## src/rtl/sha_ctrl_pkg.sv

```systemverilog
// sha_ctrl_pkg: shared constants and types for the SHA message controller.
//   Nd  - block size in bytes
//   Nl  - length-field size in bytes
//   Lw  - message bit-length counter width (Lw <= 8*Nl)
//   state_t  - controller states
//   reg_t    - complete controller register record, REG_INIT its reset value
//   len_field - big-endian bit-length field built from the byte count
package sha_ctrl_pkg;

  localparam int Nd = 64;
  localparam int Nl = 8;
  localparam int Lw = 64;

  localparam int PW = $clog2(Nd + 1);  // pointer must be able to hold Nd
  localparam int IW = $clog2(Nd);      // byte index inside a block
  localparam int CW = Lw - 3;          // byte count; bit count = count * 8

  typedef enum logic [2:0] {
    IDLE, FILL, PAD, ZERO, LEN, ISSUE, WAIT
  } state_t;

  typedef struct packed {
    state_t               st;
    state_t               ret;    // where to resume after a non-final block
    logic [PW-1:0]        ptr;
    logic [CW-1:0]        cnt;
    logic                 first;
    logic                 fin;    // block being issued is the last one
    logic                 busy;
    logic                 done;
    logic [Nd-1:0][7:0]   data;   // data[0] is the first byte of the block
  } reg_t;

  localparam reg_t REG_INIT = '{
    st:    IDLE,
    ret:   IDLE,
    ptr:   '0,
    cnt:   '0,
    first: 1'b1,
    fin:   1'b0,
    busy:  1'b0,
    done:  1'b0,
    data:  '0
  };

  // Byte count times eight, zero-extended to the full length field.
  function automatic logic [8*Nl-1:0] len_field(input logic [CW-1:0] cnt);
    logic [8*Nl-1:0] f;
    f         = '0;
    f[Lw-1:0] = {cnt, 3'b000};
    return f;
  endfunction

endpackage

```

## src/rtl/sha_ctrl_if.sv

```systemverilog
// sha_ctrl_if: byte-stream input and sha_block-facing signals of sha_ctrl.
//   In_Data/In_Valid/In_Last/In_Ready - message byte handshake
//   Block_Data/Block_Enable/Block_Function/Block_Ready - sha_block control
//   Busy/Msg_Done - message status
// Modports: slave = the controller, master = its environment.
interface sha_ctrl_if;
  import sha_ctrl_pkg::*;

  logic [7:0]         In_Data;
  logic               In_Valid;
  logic               In_Last;
  logic               In_Ready;
  logic [Nd-1:0][7:0] Block_Data;
  logic               Block_Enable;
  logic               Block_Function;
  logic               Block_Ready;
  logic               Busy;
  logic               Msg_Done;

  modport slave (
    input  In_Data, In_Valid, In_Last, Block_Ready,
    output In_Ready, Block_Data, Block_Enable, Block_Function, Busy, Msg_Done
  );

  modport master (
    output In_Data, In_Valid, In_Last, Block_Ready,
    input  In_Ready, Block_Data, Block_Enable, Block_Function, Busy, Msg_Done
  );

endinterface

```

## src/rtl/sha_ctrl.sv

```systemverilog
// sha_ctrl: assembles a byte stream into Nd-byte blocks, applies SHA padding
// (0x80, zero fill, big-endian bit length) and hands each block to sha_block,
// waiting for its Ready pulse before building the next one.
//   clk  - clock, rising edge
//   rst  - asynchronous, active-low reset
//   bus  - sha_ctrl_if.slave: byte input, block output and status
module sha_ctrl
  import sha_ctrl_pkg::*;
(
  input  logic        clk,
  input  logic        rst,
  sha_ctrl_if.slave   bus
);

  reg_t              r, v;
  logic              rdy;
  logic              acc;
  logic [PW-1:0]     p1;
  logic [IW-1:0]     idx;
  logic [8*Nl-1:0]   lf;

  assign rdy = (r.st == IDLE) || ((r.st == FILL) && (r.ptr < PW'(Nd)));

  // In_Ready is gated by rst so it reads 0 while reset is held, even though
  // the idle state itself advertises readiness.
  assign bus.In_Ready       = rst & rdy;
  assign bus.Block_Data     = r.data;
  assign bus.Block_Enable   = (r.st == ISSUE);
  assign bus.Block_Function = (r.st == ISSUE) & ~r.first;
  assign bus.Busy           = r.busy;
  assign bus.Msg_Done       = r.done;

  always_comb begin
    v      = r;
    v.done = 1'b0;
    acc    = bus.In_Valid & rdy;
    p1     = r.ptr + PW'(1);
    idx    = r.ptr[IW-1:0];
    lf     = len_field(r.cnt);

    unique case (r.st)
      IDLE, FILL: begin
        if (acc) begin
          v.data[idx] = bus.In_Data;
          v.ptr       = p1;
          v.cnt       = r.cnt + CW'(1);
          v.fin       = 1'b0;
          if (r.st == IDLE) begin
            v.first = 1'b1;
            v.busy  = 1'b1;
          end
          // A last byte that also fills the block issues it first and
          // starts padding in a fresh block.
          if (p1 == PW'(Nd)) begin
            v.st  = ISSUE;
            v.ret = bus.In_Last ? PAD : FILL;
          end else begin
            v.st = bus.In_Last ? PAD : FILL;
          end
        end
      end

      PAD, ZERO: begin
        v.data[idx] = (r.st == PAD) ? 8'h80 : 8'h00;
        v.ptr       = p1;
        // Stop at the length field if it still fits, otherwise spill the
        // zero fill into another block.
        if (p1 == PW'(Nd - Nl)) begin
          v.st = LEN;
        end else if (p1 == PW'(Nd)) begin
          v.st  = ISSUE;
          v.ret = ZERO;
          v.fin = 1'b0;
        end else begin
          v.st = ZERO;
        end
      end

      LEN: begin
        for (int i = 0; i < Nl; i++) begin
          v.data[Nd-1-i] = lf[8*i +: 8];
        end
        v.fin = 1'b1;
        v.st  = ISSUE;
      end

      ISSUE: begin
        v.first = 1'b0;
        v.st    = WAIT;
      end

      WAIT: begin
        if (bus.Block_Ready) begin
          v.ptr = '0;
          if (r.fin) begin
            v.st   = IDLE;
            v.done = 1'b1;
            v.busy = 1'b0;
            v.cnt  = '0;
          end else begin
            v.st = r.ret;
          end
        end
      end

      default: v = REG_INIT;
    endcase
  end

  always_ff @(posedge clk or negedge rst) begin
    if (!rst) r <= REG_INIT;
    else      r <= v;
  end

endmodule

```

## src/flat_wrapper.sv

```systemverilog
// flat-port wrapper written by rule: the top's interface ports become plain ports
module sha_ctrl_flat import sha_ctrl_pkg::*;
  (clk, rst, bus_In_Data, bus_In_Valid, bus_In_Last, bus_Block_Ready, bus_In_Ready, bus_Block_Data, bus_Block_Enable, bus_Block_Function, bus_Busy, bus_Msg_Done);
  sha_ctrl_if bus_i ();
  input  logic clk;
  input  logic rst;
  input wire logic [$bits(bus_i.In_Data)-1:0] bus_In_Data;
  input wire logic [$bits(bus_i.In_Valid)-1:0] bus_In_Valid;
  input wire logic [$bits(bus_i.In_Last)-1:0] bus_In_Last;
  input wire logic [$bits(bus_i.Block_Ready)-1:0] bus_Block_Ready;
  output wire logic [$bits(bus_i.In_Ready)-1:0] bus_In_Ready;
  output wire logic [$bits(bus_i.Block_Data)-1:0] bus_Block_Data;
  output wire logic [$bits(bus_i.Block_Enable)-1:0] bus_Block_Enable;
  output wire logic [$bits(bus_i.Block_Function)-1:0] bus_Block_Function;
  output wire logic [$bits(bus_i.Busy)-1:0] bus_Busy;
  output wire logic [$bits(bus_i.Msg_Done)-1:0] bus_Msg_Done;
  assign bus_i.In_Data = bus_In_Data;
  assign bus_i.In_Valid = bus_In_Valid;
  assign bus_i.In_Last = bus_In_Last;
  assign bus_i.Block_Ready = bus_Block_Ready;
  assign bus_In_Ready = bus_i.In_Ready;
  assign bus_Block_Data = bus_i.Block_Data;
  assign bus_Block_Enable = bus_i.Block_Enable;
  assign bus_Block_Function = bus_i.Block_Function;
  assign bus_Busy = bus_i.Busy;
  assign bus_Msg_Done = bus_i.Msg_Done;
  sha_ctrl u_core (.clk(clk), .rst(rst), .bus(bus_i));
endmodule
```

## config.mk

```make
export PLATFORM = asap7
export DESIGN_NAME = sha_ctrl_flat
export DESIGN_NICKNAME = d
export VERILOG_FILES = /design/src/rtl/sha_ctrl_pkg.sv /design/src/rtl/sha_ctrl_if.sv /design/src/rtl/sha_ctrl.sv /design/src/flat_wrapper.sv
export SDC_FILE = /design/constraint.sdc
export NUM_CORES = 1
export LEC_CHECK = 0
export BUFFER_PORTS_ARGS = -buffer_cell BUFx2_ASAP7_75t_R
export CORE_MARGIN = 1.5
export CORE_UTILIZATION = 25
export CORNER = TC
export CTS_BUF_LIST = BUFx2_ASAP7_75t_R BUFx4_ASAP7_75t_R BUFx8_ASAP7_75t_R
export CTS_CLUSTER_DIAMETER = 10
export CTS_CLUSTER_SIZE = 40
export DETAILED_ROUTE_END_ITERATION = 12
export PLACE_DENSITY_LB_ADDON = 0.12
export SKIP_CTS_REPAIR_TIMING = 1
export SLEW_MARGIN = 30
export SYNTH_ARGS = -nofsm -noshare
export SYNTH_HDL_FRONTEND = slang
export SYNTH_SLANG_ARGS = --single-unit
```

## constraint.sdc

```tcl
# times in ps, capacitances in fF
create_clock -name clk -period 477 [get_ports clk]
set_input_delay 95.4 -clock clk [delete_from_list [all_inputs] [get_ports clk]]
set_output_delay 95.4 -clock clk [all_outputs]
set_load 0.5 [all_outputs]
```

==> results.sh, run 1 <==
export IMPL_pre_cts_slack_ps=47.5
export IMPL_grt_usage_pct=8.90
export IMPL_root_buffer="BUFx8"
export IMPL_cp_max_fo=10
export IMPL_worstSetupEndpointType="output port"
export IMPL_hold_ws_ps=14.5
export IMPL_syn_area_um2=452
export IMPL_routed_via_density=7.79
export IMPL_synth_cells=3344
export IMPL_p_sw_share_pct=41.8
export IMPL_max_freq_mhz=2210
export IMPL_maxSlewViolCount=0
export IMPL_initial_utilization_pct=25.1
export IMPL_leakage_nw=381
export IMPL_placed_cell_area_um2=483
export IMPL_area_growth_pct=11.1
export IMPL_synth_seq_cells=589
export IMPL_clock_sinks=589
export IMPL_seq_area_frac_synth_pct=49.4
export IMPL_yosys_area_top_type="DFFASRHQNx1"
export IMPL_drt_wirelength_per_cell_um=3.76
export IMPL_insertion_delay_ps=98
export IMPL_start_kind="flip-flop"
export IMPL_p_per_area_nw_per_um2=10800
export IMPL_numPortBuffers=529
export IMPL_cap_violations=0
export IMPL_status="finished clean"
export IMPL_drc=0
export IMPL_pwr_share_comb_pct=46.3
export IMPL_grt_overflow=0
export IMPL_p_clk_share_pct=20.1
export IMPL_setup_viol=0
export IMPL_fillCellCount=8462
export IMPL_cp_required_ps=382
export IMPL_core_rowCount=157
export IMPL_hold_viol_final=0
export IMPL_arrival_ps=356
export IMPL_synthDistinctLibCells=37
export IMPL_synth_top_area_share_pct=49.4
export IMPL_diodes=0
export IMPL_drive_gt1_share_pct=33.1
export IMPL_finalCritPeriodShare_pct=94.6
export IMPL_cp_buffers_inverters=4
export IMPL_slowest_delay_ps=94
export IMPL_fin_crit_ps=451
export IMPL_io_pins=530
export IMPL_rsz0062_at_grt="false"
export IMPL_p_total_mw=5.43
export IMPL_irDropWorstVdd_v=0.00343
export IMPL_path_class="reg -> out"
export IMPL_drtIter0Drc=819
export IMPL_syn_area_per_cell_um2=0.135
export IMPL_final_setup_skew_ps=7.43
export IMPL_seqPwrFrac_pct=33.7
export IMPL_power_switching_mw=2.27
export IMPL_tightest_slew_ps=214
export IMPL_hold_path_class="in -> async"
export IMPL_die_y_um=45.5
export IMPL_fin_area_um2=502
export IMPL_ys_warn_count=1
export IMPL_grt_start_max_net_pins=143
export IMPL_synth_ff_type="DFFASRHQNx1"
export IMPL_dieArea_um2=2070
export IMPL_ctsHtreeMaxLevel=2
export IMPL_numCtsBuffers=45
export IMPL_tns_ps=0
export IMPL_regToRegSetupSlack_ps=46
export IMPL_finalNetCount=3862
export IMPL_grt_pass1_vias=28000
export IMPL_crit_top_cell="INVx1"
export IMPL_hpwl_mm=11.0
export IMPL_clockBufferDepth=3
export IMPL_die_w_um=45.5
export IMPL_drt_pass1_iter_count=5
export IMPL_vias=33400
export IMPL_setup_ws_ps=25.5
export IMPL_cts_tree="done"
export IMPL_crit_slowest_cell="DFFASRHQNx1"
export IMPL_grt_pass1_wl_mm=21.7
export IMPL_worstPathCellList="INVx1 > BUFx3 > OR3x1 > INVx1 > AND2x2 > BUFx2"
export IMPL_gp_congestion=0.556
export IMPL_netlist_top_cells_area="DFFASRHQNx1 (49%), BUFx2 (12%), OA211x2 (12%), AO21x1 (7.9%), INVx1 (5.4%)"
export IMPL_internal_power_mw=3.16
export IMPL_drt_total_wl_mm=16.1
export IMPL_path_clk_slew_ps=26
export IMPL_synth_async_sr_flop_share_pct=100
export IMPL_cpLargestDelayFamily="buffers and inverters"
export IMPL_max_slew_margin_pct=33.1
export IMPL_coreArea_um2=1800
export IMPL_postRouteAntennaNets=0
==> Yosys cell counts, types with 29 or more instances <==
cell / number
AND3x1: 60
AO21x1: 406
AO22x1: 29
BUFx2: 758
DFFASRHQNx1: 589
INVx1: 556
NAND2x1: 137
NOR2x1: 31
OA211x2: 458
OAI22x1: 42
OR2x2: 35
OR3x1: 46
OR4x1: 29
==> final timing paths <==
| kind | startpoint | end | cells past startpoint |
|---|---|---|---|
| max | u_core.r[588]$_DFFE_PN0P_ | bus_Block_Function | 6 |
| min | rst | u_core.bus.Block_Data[195]$_DFFE_PN0P_ | 2 |
| max reg2reg | u_core.r[583]$_DFFE_PN0P_ | u_core.bus.Block_Data[87]$_DFFE_PN0P_ | 8 |
| min reg2reg | u_core.bus.Block_Data[498]$_DFFE_PN0P_ | u_core.bus.Block_Data[498]$_DFFE_PN0P_ | 1 |
| max in group asynchronous | rst | u_core.bus.Block_Data[467]$_DFFE_PN0P_ | 5 |
| min in group clk | bus_Block_Ready | u_core.bus.Msg_Done$_DFF_PN0_ | 2 |
==> flip-flops by register name, indices dropped and copies added, names as in the netlist <==
signal and count:
u_core.bus.Msg_Done 1, u_core.r 8, u_core.bus.Block_Data 512, u_core.lf 61, u_core.bus.Busy 1, u_core.idx 6
==> placed cells by master, fill, tap and decap left out, types with 11 or more instances in the layout <==
| cell type | n |
|---|---|
| AND2x2 | 25 |
| AND3x1 | 60 |
| AO21x1 | 405 |
| AO22x1 | 29 |
| AO32x1 | 19 |
| AOI21x1 | 13 |
| BUFx2 | 530 |
| BUFx3 | 60 |
| BUFx6f | 35 |
| BUFx8 | 49 |
| DFFASRHQNx1 | 589 |
| INVx1 | 556 |
| NAND2x1 | 137 |
| NOR2x1 | 31 |
| OA211x2 | 458 |
| OA22x2 | 21 |
| OAI21x1 | 25 |
| OAI22x1 | 42 |
| OR2x2 | 35 |
| OR3x1 | 46 |
| OR4x1 | 29 |
| OR5x1 | 11 |
| TIEHIx1 | 589 |
==> final cells by class <==
cell class,instances,area (um2),share of cell area (%)
tie cells,589,25.8,5.13
clock inverters,35,8.86,1.77
multi-input cells,1437,149,29.6
repair buffers,631,51.0,10.2
well taps,393,11.5,2.28
flip-flops and latches,589,223,44.5
inverters,556,24.3,4.84
clock buffers,49,8.47,1.69
==> power groups by stage <==
stage,Clock [mW],Combinational (mW),Sequential [mW]
CTS,1.11,2.56,1.83
global placement,0,2.55,1.86
floorplan,0,2.05,1.80
global route,1.16,2.68,1.85
detailed placement,0,2.56,1.86
finish,1.09,2.51,1.83
==> per-stage QoR <==
stage	utilization (%)	cells
floorplan	-	3932
global placement	26.8	4191
detailed placement	26.8	4191
CTS	27.8	4275
global route	27.9	4279
finish	27.9	4279
==> logic make-up after synthesis <==
group                  count (synthesis)  share of synthesized area (%)
XOR/XNOR                               4                          0.142
AO/OA/AOI/OAI                       1041                           24.9
flip-flops                           589                           49.4
AND/OR/NAND/NOR                      392                           7.85
buffers and inverters               1317                           17.7
other                                  1                        0.00968
==> metal layers <==
layer	wire [um]	GRT usage [%]	vias up
M2	6710	21.7	20000
M5	508	1.79	2
M1	-	-	11100
M4	1320	2.78	408
M6	0	0	0
M3	7530	17.4	1833
M7	0	0	-
==> worst register-to-register path, stage delays in order (launching register included) <==
cell         delay [ps]
DFFASRHQNx1          90
OAI21x1              46
NAND2x1              23
OA21x2               40
AND2x2               60
BUFx3                61
NAND2x1              43
AND3x1               34
OR2x2                19
No activity file was read; power rests on OpenSTA's default activity.
==> run 2, diff against run 1 <==
- CTS_CLUSTER_DIAMETER: 10 -> default
- HOLD_SLACK_MARGIN: default -> 15.0
- REMOVE_ABC_BUFFERS: default -> 1
==> run 2 against run 1 <==
Against the previous run:
- cell count rose by 1.6%
- wire length down 2.3%
- first-iteration DRC count fell by 10%
- worst hold slack better by 15 ps
- critical path depth shrank 1
- register-to-register slack worse by 15 ps
- cell area rose by 1.3%
==> results.sh, run 2 (same netlist as run 1, synthesis figures left out) <==
export IMPL_dp_cells=4185
export IMPL_max_slew_margin_pct=36.6
export IMPL_routed_via_density=7.68
export IMPL_die_w_um=45.5
export IMPL_drt_wirelength_per_cell_um=3.61
export IMPL_area_growth_pct=12.5
export IMPL_final_setup_skew_ps=6.09
export IMPL_diodes=0
export IMPL_vias=33400
export IMPL_cts_tree="done"
export IMPL_largest_register_ffs=512
export IMPL_hpwl_mm=10.6
export IMPL_io_pins=530
export IMPL_path_clk_slew_ps=15
export IMPL_multi_input_area_um2=149
export IMPL_utilization_pct=28.2
export IMPL_drt_total_wl_mm=15.7
export IMPL_cp_max_fo=36
export IMPL_leakage_nw=395
export IMPL_insertion_delay_ps=100
export IMPL_power_switching_mw=2.19
export IMPL_routed_wl_m4_mm=1.43
export IMPL_clockBufferDepth=3
export IMPL_worstHoldPathCells=2
export IMPL_grt_pass1_wl_mm=21.4
export IMPL_most_common_layout_cells="DFFASRHQNx1 (589), TIEHIx1 (589), INVx1 (556)"
export IMPL_clock_sinks=589
export IMPL_p_sw_share_pct=37.9
export IMPL_ctsHtreeMaxLevel=3
export IMPL_max_freq_mhz=2230
export IMPL_worstSetupEndpointType="output port"
export IMPL_hold_viol_final=0
export IMPL_arrival_ps=353
export IMPL_p_clk_share_pct=24.8
export IMPL_wl_m2_mm=6.45
export IMPL_cap_violations=0
export IMPL_dieArea_um2=2070
export IMPL_m3_length_mm=7.43
export IMPL_postRouteAntennaNets=0
export IMPL_regArea_um2=223
export IMPL_drt_pass1_iter_count=4
export IMPL_tightest_slew_ps=203
export IMPL_layout_cells_non_filler=4348
export IMPL_grt_overflow=0
export IMPL_fin_area_um2=509
export IMPL_status="finished clean"
export IMPL_numCtsBuffers=84
export IMPL_numPortBuffers=529
export IMPL_drtIter0Drc=735
export IMPL_grt_usage_pct=8.75
export IMPL_root_buffer="BUFx8"
export IMPL_maxSlewViolCount=0
export IMPL_rsz0062_at_grt="false"
export IMPL_core_rowCount=157
export IMPL_setup_ws_ps=28.6
export IMPL_slowest_delay_ps=85
export IMPL_grt_start_max_net_pins=104
export IMPL_irDropWorstVdd_v=0.00249
export IMPL_crit_slowest_cell="DFFASRHQNx1"
export IMPL_hold_path_class="in -> reg"
export IMPL_finalCritPeriodShare_pct=94.0
export IMPL_start_kind="flip-flop"
export IMPL_pwr_share_comb_pct=43.6
export IMPL_coreArea_um2=1800
export IMPL_ff2ff_path_depth=7
export IMPL_setup_viol=0
export IMPL_grt_pass1_vias=28100
export IMPL_die_y_um=45.5
export IMPL_internal_power_mw=3.60
export IMPL_placed_cell_area_um2=483
export IMPL_drive_gt1_share_pct=34.3
export IMPL_fillCellCount=8464
export IMPL_drc=0
export IMPL_path_class="reg -> out"
export IMPL_cp_required_ps=382
export IMPL_gp_congestion=0.552
export IMPL_fin_crit_ps=448
export IMPL_pre_cts_slack_ps=23.5
export IMPL_worstPathCellList="BUFx6f > OR3x1 > INVx1 > AND2x2 > BUFx2"
export IMPL_seqPwrFrac_pct=31.7
export IMPL_finalNetCount=3903
export IMPL_p_per_area_nw_per_um2=11400
export IMPL_initial_utilization_pct=25.1
==> run 2: cell count changes in the layout (fill, tap and decap cells not counted), sizes merged <==
| cell | change |
|---|---|
| CKINVDC | -19 |
| BUF | +88 |
==> run 2: worst paths after layout <==
check	from	end	slack (ps)
max in group asynchronous	rst	u_core.bus.Block_Data[124]$_DFFE_PN0P_	254
min	bus_Block_Ready	u_core.bus.Msg_Done$_DFF_PN0_	29
max	u_core.r[589]$_DFFE_PN0P_	bus_Block_Function	29
min in group asynchronous	rst	u_core.bus.Block_Data[269]$_DFFE_PN0P_	35
max reg2reg	u_core.r[589]$_DFFE_PN0P_	u_core.bus.Block_Data[487]$_DFFE_PN0P_	32
min reg2reg	u_core.bus.Block_Data[481]$_DFFE_PN0P_	u_core.bus.Block_Data[481]$_DFFE_PN0P_	58
==> run 2: metrics by stage <==
step           hold slack [ps]  setup TNS [ps]  power [mW]
4_1_cts                   8.14               0        5.84
3_5_place_dp              57.1               0        4.40
6_report                  29.1               0        5.79
2_1_floorplan             55.2         -290186        3.39
3_3_place_gp              57.0               0        4.40
5_1_grt                   16.2               0        6.06
==> run 2: layout make-up <==
type	instances	area share (%)
clock buffer	135	4.14
multi-input combinational	1437	29.3
timing repair buffer	633	10.4
sequential	589	43.9
tie	589	5.07
tap	393	2.25
inverter	556	4.78
clock inverter	16	0.224
==> run 2: power by group through the flow <==
stage	Combinational, mW	Clock [mW]	Sequential [mW]
finish	2.52	1.43	1.83
global placement	2.54	0	1.86
detailed placement	2.54	0	1.86
CTS	2.55	1.46	1.83
floorplan	1.54	0	1.85
global route	2.68	1.52	1.85
==> run 2: layer usage <==
layer	up-vias	track usage, %
M2	20000	20.9
M1	11200	-
M4	426	3.15
M3	1829	17.1
M5	2	1.63
M7	-	0
M6	0	0
==> run 2: critical path: cells and delay by family (launching register included) <==
kind          cells  cell delay, ps
buf+inv           3              83
flops             1              85
simple gates      2              76
==> run 3, diff against run 2 <==
- CAP_MARGIN: default -> 10
- MAX_ROUTING_LAYER: default -> M5
==> run 3 against run 2 <==
Against the previous run:
- first-iteration DRC count rose by 21%
- cell count about the same
- register-to-register slack better by 5 ps
- wire length rose by 0.38%
- sequential power barely moved
- worst hold slack got worse by 0.52 ps
- clock skew up 2.5 ps
==> results.sh, run 3 (same netlist as run 1, synthesis figures left out) <==
export IMPL_status="finished clean"
export IMPL_hold_path_class="in -> reg"
export IMPL_finalCritPeriodShare_pct=92.4
export IMPL_fillCellCount=8376
export IMPL_core_rowCount=157
export IMPL_fin_area_um2=508
export IMPL_die_y_um=45.5
export IMPL_regToRegSetupSlack_ps=36
export IMPL_path_class="reg -> reg"
export IMPL_hold_viol_final=0
export IMPL_p_per_area_nw_per_um2=11300
export IMPL_vias=33200
export IMPL_cp_max_fo=6
export IMPL_gp_congestion=0.607
export IMPL_coreArea_um2=1800
export IMPL_grt_usage_pct=11.4
export IMPL_hpwl_mm=10.7
export IMPL_wl_m2_mm=6.65
export IMPL_grt_overflow=0
export IMPL_diodes=0
export IMPL_rsz0062_at_grt="false"
export IMPL_hold_ws_ps=28.6
export IMPL_initial_utilization_pct=25.1
export IMPL_worstReg2RegStart="u_core.lf[21]$_DFFE_PN0P_"
export IMPL_root_buffer="BUFx8"
export IMPL_most_common_layout_cells="DFFASRHQNx1 (589), TIEHIx1 (589), INVx1 (556)"
export IMPL_cap_violations=0
export IMPL_worstHoldPathCells=2
export IMPL_arrival_ps=511
export IMPL_fin_crit_ps=441
export IMPL_regArea_um2=223
export IMPL_grt_start_max_net_pins=149
export IMPL_max_freq_mhz=2270
export IMPL_worstSetupEndpointType="flip-flop"
export IMPL_drt_total_wl_mm=15.8
export IMPL_clock_sinks=589
export IMPL_critPathLaunch="u_core.lf[21]$_DFFE_PN0P_"
export IMPL_numPortBuffers=529
export IMPL_grt_pass1_vias=28000
export IMPL_numCtsBuffers=83
export IMPL_irDropWorstVdd_v=0.00317
export IMPL_start_kind="flip-flop"
export IMPL_io_pins=530
export IMPL_drc=0
export IMPL_cts_tree="done"
export IMPL_drive_gt1_share_pct=34.4
export IMPL_clockBufferDepth=3
export IMPL_placed_cell_area_um2=483
export IMPL_endpoint="u_core.lf[47]$_DFFE_PN0P_"
export IMPL_final_setup_skew_ps=8.56
export IMPL_drt_wirelength_per_cell_um=3.62
export IMPL_leakage_nw=395
export IMPL_max_slew_margin_pct=40.0
export IMPL_path_clk_slew_ps=15
export IMPL_drtIter0Drc=887
export IMPL_routed_via_density=7.62
export IMPL_setup_viol=0
export IMPL_m3_length_mm=7.42
export IMPL_dieArea_um2=2070
export IMPL_tightest_slew_ps=192
export IMPL_maxSlewViolCount=0
export IMPL_drt_pass1_iter_count=4
export IMPL_ctsHtreeMaxLevel=3
export IMPL_die_w_um=45.5
export IMPL_finalNetCount=3906
export IMPL_multi_input_area_um2=149
export IMPL_postRouteAntennaNets=0
export IMPL_cp_required_ps=547
export IMPL_area_growth_pct=12.5
export IMPL_ff2ff_path_depth=7
export IMPL_insertion_delay_ps=98
export IMPL_largest_register_ffs=512
export IMPL_r2r_end="u_core.lf[47]$_DFFE_PN0P_"
export IMPL_grt_pass1_wl_mm=21.4
export IMPL_routed_wl_m4_mm=1.23
[run 3: cell count changes in the layout (fill, tap and decap cells not counted), sizes merged]
cell / delta
BUF: -2
CKINVDC: +2
INV: +3
[run 3: per-layer routing]
| layer | global-route usage [%] | share of wire (%) | vias up |
|---|---|---|---|
| M1 | - | - | 11200 |
| M2 | 21.3 | 42 | 19800 |
| M3 | 17.1 | 47 | 1745 |
| M4 | 2.68 | 7.8 | 423 |
| M5 | 1.84 | 3.0 | 0 |
| M6 | - | 0 | 0 |
| M7 | - | 0 | - |
[run 3: area by class of cell]
| class | count | share of cell area [%] |
|---|---|---|
| repair buffers | 637 | 10.4 |
| clock inverters | 21 | 0.390 |
| inverters | 556 | 4.78 |
| well taps | 393 | 2.25 |
| clock buffers | 129 | 3.96 |
| multi-input cells | 1437 | 29.3 |
| flip-flops and latches | 589 | 43.9 |
| tie cells | 589 | 5.07 |
[run 3: worst max-delay path, stage by stage, from the launching register on]
cell and delay (ps):
DFFASRHQNx1 76, OR4x2 61, OR5x1 69, OR3x1 37, OR4x1 51, OR4x1 59
OR3x1 41, AOI211x1 16
[run 3: power by group]
part           internal, mW  leakage, nW  switching (mW)
sequential             1.63         86.7           0.206
clock                 0.805         28.4           0.600
combinational          1.13          280            1.39
total                  3.57          395            2.20
[run 3: stage by stage]
step | setup slack (ps) | std cells | utilization, % | total power [mW] | setup TNS [ps]
6_report | 36.1 | 4351 | 28.2 | 5.77 | 0
5_1_grt | 15.5 | 4351 | 28.2 | 6.03 | 0
3_5_place_dp | 46.0 | 4192 | 26.8 | 4.41 | 0
2_1_floorplan | -646 | 3171 | - | 3.39 | -290186
3_3_place_gp | 46.1 | 4192 | 26.8 | 4.41 | 0
4_1_cts | 26.4 | 4342 | 28.1 | 5.83 | 0
[run 3: how the worst min path moves through the flow]
stage,end,start,slack (ps)
6_report,u_core.bus.Msg_Done$_DFF_PN0_,bus_Block_Ready,29
5_1_grt,u_core.bus.Msg_Done$_DFF_PN0_,bus_Block_Ready,16
4_1_cts,u_core.bus.Block_Data[209]$_DFFE_PN0P_,rst,-10
3_5_place_dp,u_core.bus.Block_Data[491]$_DFFE_PN0P_,u_core.bus.Block_Data[491]$_DFFE_PN0P_,58
3_3_place_gp,u_core.bus.Block_Data[496]$_DFFE_PN0P_,u_core.bus.Block_Data[496]$_DFFE_PN0P_,59
2_1_floorplan,u_core.bus.Block_Data[499]$_DFFE_PN0P_,u_core.bus.Block_Data[499]$_DFFE_PN0P_,55
